$ cat src/rtl/uart_tx_arbiter.sv
// Round-robin arbiter that hands one UART transmitter to one of four byte sources.
// A grant is held across a message, up to MAX_BURST bytes, or until the holder goes quiet.
//
// state     | meaning
// IDLE      | no grant; arbitrate when a request is present and the transmitter is free
// SEND      | one cycle: pulse tx_start and req_ready to the holder
// WAIT_BUSY | wait for the transmitter to report the frame in progress
// WAIT_DONE | wait for the frame to finish; release or keep the grant
// HOLD      | keep the grant, waiting for the holder's next byte or the timeout
module uart_tx_arbiter #(
  parameter int NUM_REQ      = 4,
  parameter int MAX_BURST    = 16,
  parameter int HOLD_TIMEOUT = 255
) (
  input  logic                   clk,
  input  logic                   rst_n,
  input  logic [NUM_REQ-1:0]     req_valid,
  input  logic [8*NUM_REQ-1:0]   req_data,
  input  logic [NUM_REQ-1:0]     req_last,
  output logic [NUM_REQ-1:0]     req_ready,
  output logic [7:0]             tx_data,
  output logic                   tx_start,
  input  logic                   tx_busy,
  output logic [1:0]             grant_id,
  output logic                   grant_active
);

  localparam logic [4:0] BURST_MAX = 5'(MAX_BURST);
  localparam logic [7:0] HOLD_LAST = 8'(HOLD_TIMEOUT - 1);

  typedef enum logic [2:0] {
    IDLE      = 3'd0,
    SEND      = 3'd1,
    WAIT_BUSY = 3'd2,
    WAIT_DONE = 3'd3,
    HOLD      = 3'd4
  } state_t;

  state_t      state_q, state_d;
  logic [1:0]  grant_id_q, grant_id_d;
  logic [1:0]  last_grant_q, last_grant_d;
  logic        grant_active_q, grant_active_d;
  logic [4:0]  burst_q, burst_d;
  logic [7:0]  hold_cnt_q, hold_cnt_d;
  logic        msg_last_q, msg_last_d;
  logic [7:0]  tx_data_q, tx_data_d;

  logic [1:0]  winner;
  logic [1:0]  rr_idx;
  logic        found;
  logic        rel;

  // Search starts just past the previous holder so every source gets a turn.
  always_comb begin
    winner = last_grant_q;
    rr_idx = last_grant_q;
    found  = 1'b0;
    for (int i = 1; i <= NUM_REQ; i++) begin
      rr_idx = last_grant_q + 2'(i);
      if (!found && req_valid[rr_idx]) begin
        winner = rr_idx;
        found  = 1'b1;
      end
    end
  end

  always_comb begin
    state_d        = state_q;
    grant_id_d     = grant_id_q;
    last_grant_d   = last_grant_q;
    grant_active_d = grant_active_q;
    burst_d        = burst_q;
    hold_cnt_d     = hold_cnt_q;
    msg_last_d     = msg_last_q;
    tx_data_d      = tx_data_q;
    rel            = 1'b0;

    case (state_q)
      IDLE: begin
        if (|req_valid && !tx_busy) begin
          state_d        = SEND;
          grant_id_d     = winner;
          grant_active_d = 1'b1;
          tx_data_d      = req_data[{winner, 3'b000} +: 8];
        end
      end
      SEND: begin
        burst_d    = (burst_q == BURST_MAX) ? burst_q : burst_q + 5'd1;
        msg_last_d = req_last[grant_id_q];
        hold_cnt_d = 8'd0;
        state_d    = WAIT_BUSY;
      end
      WAIT_BUSY: begin
        if (tx_busy) state_d = WAIT_DONE;
      end
      WAIT_DONE: begin
        if (!tx_busy) begin
          if (msg_last_q || burst_q == BURST_MAX) rel = 1'b1;
          else                                    state_d = HOLD;
        end
      end
      HOLD: begin
        if (req_valid[grant_id_q]) begin
          state_d   = SEND;
          tx_data_d = req_data[{grant_id_q, 3'b000} +: 8];
        end else if (hold_cnt_q == HOLD_LAST) begin
          rel = 1'b1;
        end else begin
          hold_cnt_d = hold_cnt_q + 8'd1;
        end
      end
      default: state_d = IDLE;
    endcase

    if (rel) begin
      state_d        = IDLE;
      last_grant_d   = grant_id_q;
      burst_d        = 5'd0;
      hold_cnt_d     = 8'd0;
      grant_active_d = 1'b0;
    end
  end

  always_ff @(posedge clk or negedge rst_n) begin
    if (!rst_n) begin
      state_q        <= IDLE;
      grant_id_q     <= 2'd0;
      last_grant_q   <= 2'd3;
      grant_active_q <= 1'b0;
      burst_q        <= 5'd0;
      hold_cnt_q     <= 8'd0;
      msg_last_q     <= 1'b0;
      tx_data_q      <= 8'h00;
    end else begin
      state_q        <= state_d;
      grant_id_q     <= grant_id_d;
      last_grant_q   <= last_grant_d;
      grant_active_q <= grant_active_d;
      burst_q        <= burst_d;
      hold_cnt_q     <= hold_cnt_d;
      msg_last_q     <= msg_last_d;
      tx_data_q      <= tx_data_d;
    end
  end

  always_comb begin
    req_ready = '0;
    if (state_q == SEND) req_ready[grant_id_q] = 1'b1;
  end

  assign tx_start     = (state_q == SEND);
  assign tx_data      = tx_data_q;
  assign grant_id     = grant_id_q;
  assign grant_active = grant_active_q;

endmodule
$ cat config.mk
export PLATFORM = ihp-sg13g2
export DESIGN_NAME = uart_tx_arbiter
export DESIGN_NICKNAME = d
export VERILOG_FILES = /design/src/rtl/uart_tx_arbiter.sv
export SDC_FILE = /design/constraint.sdc
export NUM_CORES = 1
export LEC_CHECK = 0
export BUFFER_PORTS_ARGS = -buffer_cell sg13g2_buf_2
export CORE_UTILIZATION = 31
export DETAILED_ROUTE_END_ITERATION = 16
export MAX_ROUTING_LAYER = Metal4
export SYNTH_ARGS = -nofsm -noshare
export SYNTH_HDL_FRONTEND = slang
export SYNTH_SLANG_ARGS = --single-unit
$ cat constraint.sdc
create_clock -name clk -period 1.6 [get_ports clk]
set_clock_uncertainty 0.1 [all_clocks]
set_input_delay 0.48 -clock clk [delete_from_list [all_inputs] [get_ports clk]]
set_output_delay 0.48 -clock clk [all_outputs]
set_load 0.01 [all_outputs]
=== Word-level counts from Yosys, hierarchy flattened ===
Cells that the tools add are included.

* Register bits after elaboration: 30
* Output and inout bits: 16
* Word-level logic and storage cells: 107

* $add $sub $neg: 5
* $lt $le $gt $ge: 6
* Equality and inequality tests: 16
* Shift-type cells: 2
* Mux-type cells: 47
* Reductions and logical operators: 23

{| class="wikitable"
|+ Operators with widths
! cell !! count
|-
| 32-bit by 6-bit indexed part select with 8-bit output || 2
|-
| 8-bit 2-to-1 mux || 5
|-
| 8-bit one-hot mux with 2 select lines || 2
|-
| 3-bit inequality test (second input constant) || 7
|-
| 3-bit 2-to-1 mux || 6
|-
| 1-bit 2-to-1 mux || 17
|-
| 2-bit by 3-bit less-than comparator with 1-bit output (second input constant) || 5
|-
| 5-bit 2-to-1 mux || 3
|-
| 3-bit one-hot mux with 5 select lines || 1
|-
| 1-bit binary-select mux with 2-bit select || 6
|-
| 8-bit by 1-bit adder with 8-bit output (second input constant) || 1
|-
| 8-bit == test (second input constant) || 1
|-
| 2-bit 2-to-1 mux || 4
|-
| 2-bit nonzero test || 4
|-
| 3-bit by 2-bit == test with 1-bit output (second input constant) || 2
|-
| 2-bit inequality test (second input constant) || 3
|-
| 2-bit AND reduction || 3
|-
| 3-bit AND reduction || 2
|-
| 5-bit by 1-bit adder with 5-bit output (second input constant) || 1
|-
| 5-bit == test (second input constant) || 1
|-
| 1-bit logical AND || 5
|-
| 5-bit AND reduction || 1
|-
| 2-bit adder (second input constant) || 2
|-
| 1-bit logical NOT || 4
|-
| other kinds (11) || 11
|}

=== Depth between registers and ports, before layout ===
Gate-level depths: netlist of the first run.

* Depth in word-level cells: 16
* Gate-level depth with buffers: 7
* Gate-level depth less buffers: 6

=== Least setup slack after synthesis of the first run ===
No wires, ideal clock.

* Path kind: input port to flip-flop
* Start: input port req_valid[3]
* End: register tx_data_q[6], in the netlist tx_data[6]
* Setup time: 139 ps
* Data arrival time: 1335 ps
* Slack: 27 ps
* Cell stages on the path: 6
* Cell sequence: and2_1 > or3_1 > a21oi_2 > buf_4 > mux2_1 > a221oi_1

* Word-level cells in the longest chain between the ends: 15

{| class="wikitable"
|+ Ends and longest elaborated chain
! what !! line !! RTL
|-
| start: declaration || 17 || <nowiki>input logic [NUM_REQ-1:0] req_valid,</nowiki>
|-
| 1-bit binary-select mux with 2-bit select || 60 || <nowiki>if (!found && req_valid[rr_idx]) begin</nowiki>
|-
| 1-bit 2-to-1 mux (not written as such) || 60 ||
|-
| 1-bit 2-to-1 mux || 60 ||
|-
| 1-bit logical NOT || 60 ||
|-
| 1-bit logical AND || 60 ||
|-
| 1-bit 2-to-1 mux || 60 ||
|-
| 1-bit logical NOT || 60 ||
|-
| 1-bit logical AND || 60 ||
|-
| 1-bit 2-to-1 mux || 60 ||
|-
| 1-bit logical NOT || 60 ||
|-
| 1-bit logical AND || 60 ||
|-
| 2-bit 2-to-1 mux || 60 ||
|-
| 32-bit by 6-bit indexed part select with 8-bit output || 84 || <nowiki>tx_data_d = req_data[{winner, 3'b000} +: 8];</nowiki>
|-
| 8-bit 2-to-1 mux || 80 || <nowiki>if (|req_valid && !tx_busy) begin</nowiki>
|-
| 8-bit one-hot mux with 2 select lines || 78 || <nowiki>case (state_q)</nowiki>
|-
| end signal: assignment || 142 || <nowiki>tx_data_q <= tx_data_d;</nowiki>
|-
| end: declaration || 46 || <nowiki>logic [7:0] tx_data_q, tx_data_d;</nowiki>
|}

Parallel ways exist; a longest one is shown, timed or not. The select of a mux whose other input is x is not followed.
A chain may end at the register's enable or synchronous reset.

=== Worst setup path in the final report of the first run ===
* Start: register grant_id_q[1], in the netlist grant_id[1]
* End: output port grant_id[1]

{| class="wikitable"
|+ RTL lines
! what !! line !! RTL
|-
| start: declaration || 40 || <nowiki>logic [1:0] grant_id_q, grant_id_d;</nowiki>
|-
| start signal: assignment || 136 || <nowiki>grant_id_q <= grant_id_d;</nowiki>
|-
| end: declaration || 24 || <nowiki>output logic [1:0] grant_id,</nowiki>
|}

No word-level cell between the ends.

==> reports/qor.txt, run 1 <==
status -> completed
max_cap viols -> 0
Place WS -> -27.23 ps
Max FO, Critical Path -> 8
drt wl/cell -> 26.59 um
vias in the first global route -> 2593
Min Clock Period, post-route -> 1502 ps
Net Switching -> 1.172 mW
fillcell total -> 879
via count -> 2506
register area share after synthesis -> 0.3414
Die Span Y -> 152.9 um
core area -> 13280 um2
FF+latch count, synth -> 30
drt total wl -> 10.45 mm
crit-path max cell delay -> 240 ps
Synth Instances -> 306
Synth Flop Type -> dfrbpq_1
Flop pwr share -> 0.443
n_diodes -> 0
main area contributors after synthesis -> dfrbpq_1, mux2_1, nand2_1
Yosys cell types -> 34
Initial Utilization -> 0.3242
final worst-path cycle share -> 0.9388
syn nets -> 349
Reg2Reg Depth -> 6
sw frac -> 0.3379
Clock transition at path regs -> 40 ps
DIE WIDTH -> 152.9 um
R2R Setup Slk -> 180 ps
worst vdd ir -> 0.01519 V
clock sink count -> 30
crit-path cells -> buf_2 -> buf_1 -> buf_2
Total Power -> 3.469 mW
top cell type's share of synthesized area -> 0.3414
GRT overflow -> 0
Mean Syn Cell Area -> 14.07 um2
Post-Syn Area -> 4306 um2
antenna viol nets, final -> 0
CP Capture Point -> grant_id[1]
Layout Nets -> 436
I/O Buffers -> 58
origin of the worst setup path -> grant_id[1]
slowest cell on the critical path -> dfrbpq_2
Metal4 routed WL -> 420 um
Vias/cell -> 6.377
cts bufs inserted -> 9
fmax -> 665.7 MHz
cell mode on critical path -> buf_2
# rows -> 30
Clock Latency Late Sink -> 240 ps
reg-to-reg critical path endpoint -> tx_data[6]
violation count after the first detailed-route iteration -> 166
relative slew slack -> 0.8633
Worst setup EP type -> output port
Metal3 routed WL -> 4.636 mm
Worst Tran Pin Value -> 342.7 ps
Worst R2R Start -> state_q[0]
Comb power frac -> 0.440
PnR worst setup slack -> 97.87 ps
root buf cell -> buf_4
H-tree lvl count -> 3
Max Buffers Root-to-Sink -> 2
Post-DP HPWL -> 8.277 mm
tapcell count -> 0
CP Data Arrival Time -> 920 ps
setup violators final -> 0
Ports -> 59
Placer Congestion -> 0.6345
Yosys Warn Count -> 1
Total Routing Usage GR -> 0.08604
DIE AREA -> 23360 um2
Startpoint Class -> flop
WP data required -> 1020 ps
First-pass DRT Iterations -> 4
DRC Markers -> 0
Hold Fails Final Rpt -> 0
layout cell share with drive strength beyond 1 -> 0.2265
initial antenna violation count -> 0
max-slew violations -> 0
class of the worst hold path -> reg2reg
post-synth top area cell -> dfrbpq_1
Cell Pwr Density -> 678.7 nW/um2
CTS tree -> done
WL Metal2 -> 5.394 mm
Int Power -> 2.296 mW
largest net degree at the start of global routing -> 9
Pleak -> 528.0 nW
max-fanout violation count -> 0
Setup CP Type -> reg2out
synthesis-to-finish area growth -> 18.71%
first-pass GRT wire length -> 16.39 mm
Clk pwr share -> 0.117
power groups by stage:
| stage | Clock, mW | Sequential [mW] | Combinational [mW] |
|---|---|---|---|
| after floorplan | 0 | 1.52 | 1.03 |
| after global placement | 0 | 1.54 | 1.48 |
| after detailed placement | 0 | 1.54 | 1.50 |
| after CTS | 0.419 | 1.54 | 1.51 |
| after global routing | 0.452 | 1.56 | 1.69 |
| final | 0.405 | 1.54 | 1.53 |
layout make-up:
| cell class | instances | area (um2) | area share |
|---|---|---|---|
| Sequential cell | 30 | 1475 | 0.2886 |
| Clock buffer | 9 | 130.6 | 0.02556 |
| Timing Repair Buffer | 94 | 825.6 | 0.1615 |
| Inverter | 14 | 76.20 | 0.01491 |
| Multi-Input combinational cell | 244 | 2593 | 0.5073 |
| Clock inverter | 2 | 10.89 | 0.002130 |
per-stage QoR:
| step | cell area, um2 | TNS, ps | hold slack (ps) | cells | utilization |
|---|---|---|---|---|---|
| 6_report | 5111 | 0 | 210.2 | 393 | 0.3848 |
| 3_3_place_gp | 4935 | -29.79 | 192.9 | 380 | 0.3716 |
| 4_1_cts | 5088 | 0 | 213.2 | 391 | 0.3831 |
| 5_1_grt | 5111 | -1.379 | 230.9 | 393 | 0.3848 |
| 2_1_floorplan | 4306 | 0 | 185.5 | 306 | - |
| 3_5_place_dp | 4935 | -188.5 | 197.2 | 380 | 0.3716 |
synthesized netlist by cell type, types with 3 or more instances:
| cell type | instances |
|---|---|
| a21o_1 | 3 |
| o21ai_1 | 25 |
| buf_2 | 5 |
| nand2b_1 | 11 |
| nand3_1 | 23 |
| dfrbpq_1 | 30 |
| mux2_1 | 20 |
| a221oi_1 | 16 |
| nand2_1 | 36 |
| or2_1 | 8 |
| a22oi_1 | 6 |
| inv_1 | 14 |
| a21oi_1 | 13 |
| nor2_1 | 33 |
| nand4_1 | 9 |
| or4_1 | 4 |
| nor3_1 | 5 |
| and2_1 | 5 |
| or3_1 | 7 |
| buf_1 | 9 |
| buf_4 | 3 |
worst max-delay path, delay by kind of cell (launching register included):
kind | cells | cell delay, ps
buf+inv | 3 | 460
flops | 1 | 240
cells in the final DEF, fill, tap and decap left out, types with 3 or more instances in the layout:
| master | count |
|---|---|
| dfrbpq_2 | 3 |
| a21o_1 | 3 |
| or2_1 | 8 |
| nand2b_1 | 11 |
| buf_1 | 26 |
| nor2_2 | 3 |
| a22oi_1 | 6 |
| dfrbpq_1 | 27 |
| inv_1 | 16 |
| nand3_1 | 23 |
| nand4_1 | 9 |
| nand2_1 | 35 |
| a21oi_1 | 13 |
| and2_1 | 5 |
| or4_1 | 4 |
| buf_2 | 66 |
| a221oi_1 | 16 |
| buf_4 | 10 |
| nor2_1 | 31 |
| or3_1 | 7 |
| o21ai_1 | 25 |
| mux2_1 | 20 |
| nor3_1 | 5 |
cells by family after synthesis:
family / share of synthesized area
AO/OA/AOI/OAI: 0.1647
XOR/XNOR: 0.01349
buffers and inverters: 0.05900
flip-flops: 0.3414
multiplexers: 0.1020
AND/OR/NAND/NOR: 0.3194
sequential cells by signal, summed over array words and instances (netlist names):
| signal | count |
|---|---|
| tx_data | 8 |
| grant_id | 2 |
| state_q | 3 |
| burst_q | 5 |
| last_grant_q | 2 |
| grant_active | 1 |
| hold_cnt_q | 8 |
| msg_last_q | 1 |
metal layers:
metal   track usage  vias to the layer above  share of wire
Metal5            -                        -              0
Metal4            0                        0          0.040
Metal3      0.09961                       84           0.44
Metal2       0.1542                     1121           0.52
Metal1            -                     1301              -
how the worst min path moves through the flow:
stage / start / slack, ps / to / depth (start not counted)
floorplan: hold_cnt_q[5] / 190 / hold_cnt_q[5] / 2
global placement: grant_active / 190 / grant_active / 2
detailed placement: tx_data[2] / 200 / tx_data[2] / 2
CTS: grant_active / 210 / grant_active / 2
global route: tx_data[7] / 230 / tx_data[7] / 2
finish: grant_active / 210 / grant_active / 2
timing repair:
| item | 4_1_cts | 5_1_grt |
|---|---|---|
| hold buffers | 0 | 0 |
| gates resized for setup | 4 | 4 |
| setup endpoints to repair | 4 | 4 |
| pin swaps | 0 | 0 |
| setup buffers | 0 | 2 |
Power figures use the tool's default switching activity.
==> inputs of run 2 (changes only) <==
--- a/config.mk
+++ b/config.mk
@@ -6,9 +6,10 @@
 export NUM_CORES = 1
 export LEC_CHECK = 0
 export BUFFER_PORTS_ARGS = -buffer_cell sg13g2_buf_2
-export CORE_UTILIZATION = 31
+export CORE_UTILIZATION = 49
 export DETAILED_ROUTE_END_ITERATION = 16
 export MAX_ROUTING_LAYER = Metal4
+export PLACE_DENSITY = 0.73
 export SYNTH_ARGS = -nofsm -noshare
 export SYNTH_HDL_FRONTEND = slang
 export SYNTH_SLANG_ARGS = --single-unit
==> constraint.sdc (replaced) <==
create_clock -name clk -period 1.94 [get_ports clk]
set_clock_uncertainty 0.1 [all_clocks]
set_input_delay 0.582 -clock clk [delete_from_list [all_inputs] [get_ports clk]]
set_output_delay 0.582 -clock clk [all_outputs]
set_load 0.01 [all_outputs]
==> run 2 against run 1 <==
Net effect:
- design area down 2.3%
- worst hold slack worse by 0.67 ps
- worst setup slack better by 35 ps
- first-iteration DRC count increased by 4.8%
- non-clock buffer count decreased by 9
- critical path depth is 3 higher
- global-route usage increased by 3.1 points
- register-to-register slack better by 220 ps
- clock-buffer cell count did not move
- critical path type unchanged
- largest power group unchanged
- flip-flop and latch count is the same
- core utilization increased by 21 points
- combinational power is 22% lower
==> reports/qor.txt, run 2 (synthesis gave the netlist of run 1 again) <==
Startpoint Class -> flop (unchanged)
max-fanout violation count -> 0 (unchanged)
most frequent cells in the layout -> buf_2, nand2_1, nor2_1 (unchanged)
drt wl/cell -> 25.21 um (was 26.59 um)
# rows -> 24 (was 30)
worst vdd ir -> 0.008975 V (was 0.01519 V)
postcts setup bufs -> 0 (unchanged)
Max FO, Critical Path -> 7 (was 8)
layout cell share with drive strength beyond 1 -> 0.1953 (was 0.2265)
Setup TNS -> 0 ps (unchanged)
antenna viol nets, final -> 0 (unchanged)
WP data required -> 1260 ps (was 1020 ps)
Hold WS -> 209.5 ps (was 210.2 ps)
core area -> 8448 um2 (was 13280 um2)
placed cell areas -> 4854 um2 (was 4935 um2)
Hold Fails Final Rpt -> 0 (unchanged)
via count -> 2454 (was 2506)
CP Capture Point -> req_ready[2] (was grant_id[1])
H-tree lvl count -> 3 (unchanged)
Vias/cell -> 6.391 (was 6.377)
synthesis-to-finish area growth -> 16.01% (was 18.71%)
first-pass GRT wire length -> 15.60 mm (was 16.39 mm)
vias in the first global route -> 2616 (was 2593)
initial antenna violation count -> 0 (unchanged)
R2R Setup Slk -> 400 ps (was 180 ps)
Layout Nets -> 427 (was 436)
Total Routing Usage GR -> 0.1172 (was 0.08604)
Final Util -> 0.5913 (was 0.3848)
DIE AREA -> 16570 um2 (was 23360 um2)
Reg2Reg Depth -> 6 (unchanged)
final instance area -> 4995 um2 (was 5111 um2)
crit-path cells -> nor2_1 -> nand2_1 -> inv_1 -> nand2_1 -> nor2_1 -> buf_2 (was buf_2 -> buf_1 -> buf_2)
setup violators final -> 0 (unchanged)
max_cap viols -> 0 (unchanged)
RSZ-0062 raised after global routing -> no
GRT overflow -> 0 (unchanged)
Initial Utilization -> 0.5097 (was 0.3242)
crit-path max cell delay -> 240 ps (about the same)
First-pass DRT Iterations -> 4 (unchanged)
tapcell count -> 0 (unchanged)
Worst setup EP type -> output port (unchanged)
CTS tree -> done (unchanged)
I/O Buffers -> 58 (unchanged)
final worst-path cycle share -> 0.9315
root buf cell -> buf_4 (unchanged)
Min Clock Period, post-route -> 1807 ps
largest net degree at the start of global routing -> 9 (unchanged)
CP Data Arrival Time -> 1130 ps (was 920 ps)
reg-to-reg critical path endpoint -> tx_data[6] (unchanged)
Die Span Y -> 128.7 um (was 152.9 um)
Final Non-Filler Cells -> 384 (was 393)
Hold Buf Count CTS -> 0 (unchanged)
relative slew slack -> 0.8621 (was 0.8633)
post_cts resized -> 0 (was 4)
max-slew violations -> 0 (unchanged)
origin of the worst setup path -> state_q[2] (was grant_id[1])
Ports -> 59 (unchanged)
slowest cell on the critical path -> dfrbpq_1 (was dfrbpq_2)
violation count after the first detailed-route iteration -> 174 (was 166)
Max Buffers Root-to-Sink -> 2 (unchanged)
commonest non-fill, non-tap cell in the layout -> buf_2 (unchanged)
DIE WIDTH -> 128.7 um (was 152.9 um)
Worst Tran Pin Value -> 345.9 ps (was 342.7 ps)
status -> completed (unchanged)
fillcell total -> 481 (was 879)
Placer Congestion -> 0.6459 (was 0.6345)
placed cells -> 373 (was 380)
DRC Markers -> 0 (unchanged)
Cell Pwr Density -> 557.9 nW/um2 (was 678.7 nW/um2)
Worst R2R Start -> grant_id[0] (was state_q[0])
n_diodes -> 0 (unchanged)
clock sink count -> 30 (unchanged)
Pleak -> 237.4 nW (was 528.0 nW)
cts bufs inserted -> 9 (unchanged)
Clock transition at path regs -> 40 ps (about the same)
Clock Latency Late Sink -> 230 ps (was 240 ps)
Post-DP HPWL -> 7.694 mm (was 8.277 mm)
Setup CP Type -> reg2out (unchanged)
class of the worst hold path -> reg2reg (unchanged)
drt total wl -> 9.680 mm (was 10.45 mm)
fmax -> 553.4 MHz
[run 2: routing by layer]
metal | vias up | wire [um] | track usage
Metal1 | 1284 | - | -
Metal2 | 1124 | 5219 | 0.2111
Metal3 | 46 | 4274 | 0.1351
Metal4 | 0 | 186 | 0
Metal5 | - | 0 | -
[run 2: worst min path at each step]
stage	start	end	slack, ps	cells past startpoint
6_report	grant_active	grant_active	210	2
5_1_grt	tx_data[3]	tx_data[3]	230	2
4_1_cts	grant_active	grant_active	210	2
3_5_place_dp	grant_active	grant_active	200	2
3_3_place_gp	tx_data[0]	tx_data[0]	200	2
2_1_floorplan	hold_cnt_q[5]	hold_cnt_q[5]	190	2
[run 2: worst max-delay path, delay by kind of cell, from the launching register on]
| kind | cells | cell delay [ps] |
|---|---|---|
| DFF | 1 | 240 |
| buffers and inverters | 2 | 180 |
| and+or+nand+nor | 4 | 470 |
[run 2: layout make-up]
cell class	count	area (um2)	share of cell area
multi-input cells	244	2582	0.5169
flip-flops and latches	30	1470	0.2942
repair buffers	85	725.8	0.1453
clock buffers	9	130.6	0.02615
inverters	14	76.20	0.01526
clock inverters	2	10.89	0.002179
[run 2: through the flow]
step | worst slack [ps] | power (mW)
5_1_grt | 16.24 | 2.961
4_1_cts | 137.6 | 2.785
3_5_place_dp | 130.1 | 2.451
2_1_floorplan | 264.9 | 2.107
6_report | 132.9 | 2.787
3_3_place_gp | 192.3 | 2.431
[run 2: power by group]
part           internal [mW]  total (mW)  switching [mW]
sequential              1.14        1.27           0.125
combinational          0.528        1.19           0.662
clock                  0.172       0.329           0.156
==> inputs of run 3 (changes only) <==
--- a/config.mk
+++ b/config.mk
@@ -7,6 +7,7 @@
 export LEC_CHECK = 0
 export BUFFER_PORTS_ARGS = -buffer_cell sg13g2_buf_2
 export CORE_UTILIZATION = 49
+export CTS_BUF_LIST = sg13g2_buf_8
 export DETAILED_ROUTE_END_ITERATION = 16
 export MAX_ROUTING_LAYER = Metal4
 export PLACE_DENSITY = 0.73
==> run 3 against run 2 <==
Net effect:
- clock-buffer cell count unchanged
- maximum frequency up 2.9%
- core utilization up 0.97 points
- critical path type unchanged
- largest cell class unchanged
- total power up 7.1%
- clock power up 60%
- routed wire length down 0.57%
- register-to-register slack about the same
- combinational power about the same
- critical path depth unchanged
- worst setup slack better by 51 ps
- cell count unchanged
==> reports/qor.txt, run 3 (synthesis gave the netlist of run 1 again) <==
Ports -> 59 (unchanged)
clock sink count -> 30 (unchanged)
violation count after the first detailed-route iteration -> 155 (was 174)
vias in the first global route -> 2619 (was 2616)
via count -> 2438 (was 2454)
Reg2Reg Depth -> 6 (unchanged)
origin of the worst setup path -> state_q[2] (unchanged)
most frequent cells in the layout -> buf_2, nand2_1, nor2_1 (unchanged)
root buf cell -> buf_8 (was buf_4)
Metal3 routed WL -> 4.220 mm (was 4.274 mm)
PnR worst setup slack -> 184.1 ps (was 132.9 ps)
CP Data Arrival Time -> 1070 ps (was 1130 ps)
Initial Utilization -> 0.5097 (unchanged)
Cell Pwr Density -> 587.8 nW/um2 (was 557.9 nW/um2)
GRT overflow -> 0 (unchanged)
WP data required -> 1260 ps (about the same)
postcts setup bufs -> 0 (unchanged)
Setup TNS -> 0 ps (unchanged)
crit-path max cell delay -> 240 ps (about the same)
drt wl/cell -> 25.07 um (was 25.21 um)
DIE WIDTH -> 128.7 um (unchanged)
slowest cell on the critical path -> dfrbpq_1 (unchanged)
Max Buffers Root-to-Sink -> 2 (unchanged)
layout cell share with drive strength beyond 1 -> 0.1953 (unchanged)
WL Metal2 -> 5.078 mm (was 5.219 mm)
Placer Congestion -> 0.6459 (unchanged)
Worst R2R Start -> grant_id[1] (was grant_id[0])
placed cells -> 373 (unchanged)
Final Non-Filler Cells -> 384 (unchanged)
status -> completed (unchanged)
Vias/cell -> 6.349 (was 6.391)
n_diodes -> 0 (unchanged)
Setup CP Type -> reg2out (unchanged)
First-pass DRT Iterations -> 4 (unchanged)
placed cell areas -> 4854 um2 (unchanged)
Hold Fails Final Rpt -> 0 (unchanged)
Layout Nets -> 427 (unchanged)
final worst-path cycle share -> 0.9051 (was 0.9315)
Total Routing Usage GR -> 0.1179 (was 0.1172)
max-slew violations -> 0 (unchanged)
DRC Markers -> 0 (unchanged)
Clock Latency Late Sink -> 170 ps (was 230 ps)
antenna viol nets, final -> 0 (unchanged)
commonest non-fill, non-tap cell in the layout -> buf_2 (unchanged)
Crit path max-delay family -> simple AND/OR/NAND/NOR gates (unchanged)
largest net degree at the start of global routing -> 9 (unchanged)
CTS tree -> done (unchanged)
cts bufs inserted -> 9 (unchanged)
post_cts resized -> 0 (unchanged)
Place WS -> 130.1 ps (unchanged)
max_cap viols -> 0 (unchanged)
setup violators final -> 0 (unchanged)
max-fanout violation count -> 0 (unchanged)
hold path start -> grant_active (unchanged)
core area -> 8448 um2 (unchanged)
final instance area -> 5077 um2 (was 4995 um2)
Max FO, Critical Path -> 7 (unchanged)
class of the worst hold path -> reg2reg (unchanged)
H-tree lvl count -> 3 (unchanged)
R2R Setup Slk -> 410 ps (was 400 ps)
tapcell count -> 0 (unchanged)
crit-path cells -> nor2_1 -> nand2_1 -> inv_1 -> nand2_1 -> nor2_1 -> buf_2 (unchanged)
worst vdd ir -> 0.008918 V (was 0.008975 V)
reg-to-reg critical path endpoint -> tx_data[6] (unchanged)
fillcell total -> 471 (was 481)
synthesis-to-finish area growth -> 17.91% (was 16.01%)
Metal4 routed WL -> 326 um (was 186 um)
initial antenna violation count -> 0 (unchanged)
Critical Path Stages -> 6 (unchanged)
Clock transition at path regs -> 20 ps (was 40 ps)
first-pass GRT wire length -> 15.59 mm (was 15.60 mm)
relative slew slack -> 0.8638 (was 0.8621)
Hold WS -> 206.4 ps (was 209.5 ps)
CP Capture Point -> req_ready[2] (unchanged)
Startpoint Class -> flop (unchanged)
Pleak -> 236.6 nW (was 237.4 nW)
Hold Buf Count CTS -> 0 (unchanged)
CP bufs+invs -> 2 (unchanged)
Final Util -> 0.6009 (was 0.5913)
# rows -> 24 (unchanged)
Post-DP HPWL -> 7.694 mm (unchanged)
Die Span Y -> 128.7 um (unchanged)
DIE AREA -> 16570 um2 (unchanged)
Worst setup EP type -> output port (unchanged)
drt total wl -> 9.625 mm (was 9.680 mm)
Worst Tran Pin Value -> 341.6 ps (was 345.9 ps)
Min Clock Period, post-route -> 1756 ps (was 1807 ps)
Total Power -> 2.984 mW (was 2.787 mW)
I/O Buffers -> 58 (unchanged)
RSZ-0062 raised after global routing -> no (unchanged)
fmax -> 569.5 MHz (was 553.4 MHz)
==> run 3: changes by cell type in the layout (fill, tap and decap cells not counted) <==
cell   change
buf_4      -9
buf_8      +9
==> run 3: how the worst min path moves through the flow <==
| stage | endpoint | depth (start not counted) |
|---|---|---|
| 6_report | grant_active | 2 |
| 5_1_grt | tx_data[3] | 2 |
| 4_1_cts | grant_active | 2 |
| 3_5_place_dp | grant_active | 2 |
| 3_3_place_gp | tx_data[0] | 2 |
| 2_1_floorplan | hold_cnt_q[5] | 2 |
==> run 3: final cells by class <==
cell class	instances	area, um2	area share
Clock inverter	2	10.89	0.002144
Timing Repair Buffer	85	725.8	0.1430
Inverter	14	76.20	0.01501
Sequential cell	30	1470	0.2895
Clock buffer	9	212.3	0.04182
Multi-Input combinational cell	244	2582	0.5086
==> run 3: worst register-to-register path: cells and delay by family, from the launching register on <==
| kind | cells | stage delay (ps) |
|---|---|---|
| compound gates | 3 | 530 |
| buf+inv | 2 | 300 |
| flops | 1 | 280 |
| simple gates | 1 | 190 |
==> run 3: where the power goes <==
group | total, mW | internal, mW | switching (mW)
registers | 1.27 | 1.15 | 0.124
clock network | 0.526 | 0.342 | 0.183
logic | 1.19 | 0.528 | 0.660
==> run 3: layer usage <==
layer / vias up / global-route usage / share of wire
Metal3: 55 / 0.1371 / 0.44
Metal4: 0 / 0 / 0.034
Metal2: 1095 / 0.2109 / 0.53
Metal5: - / - / 0
Metal1: 1288 / - / -
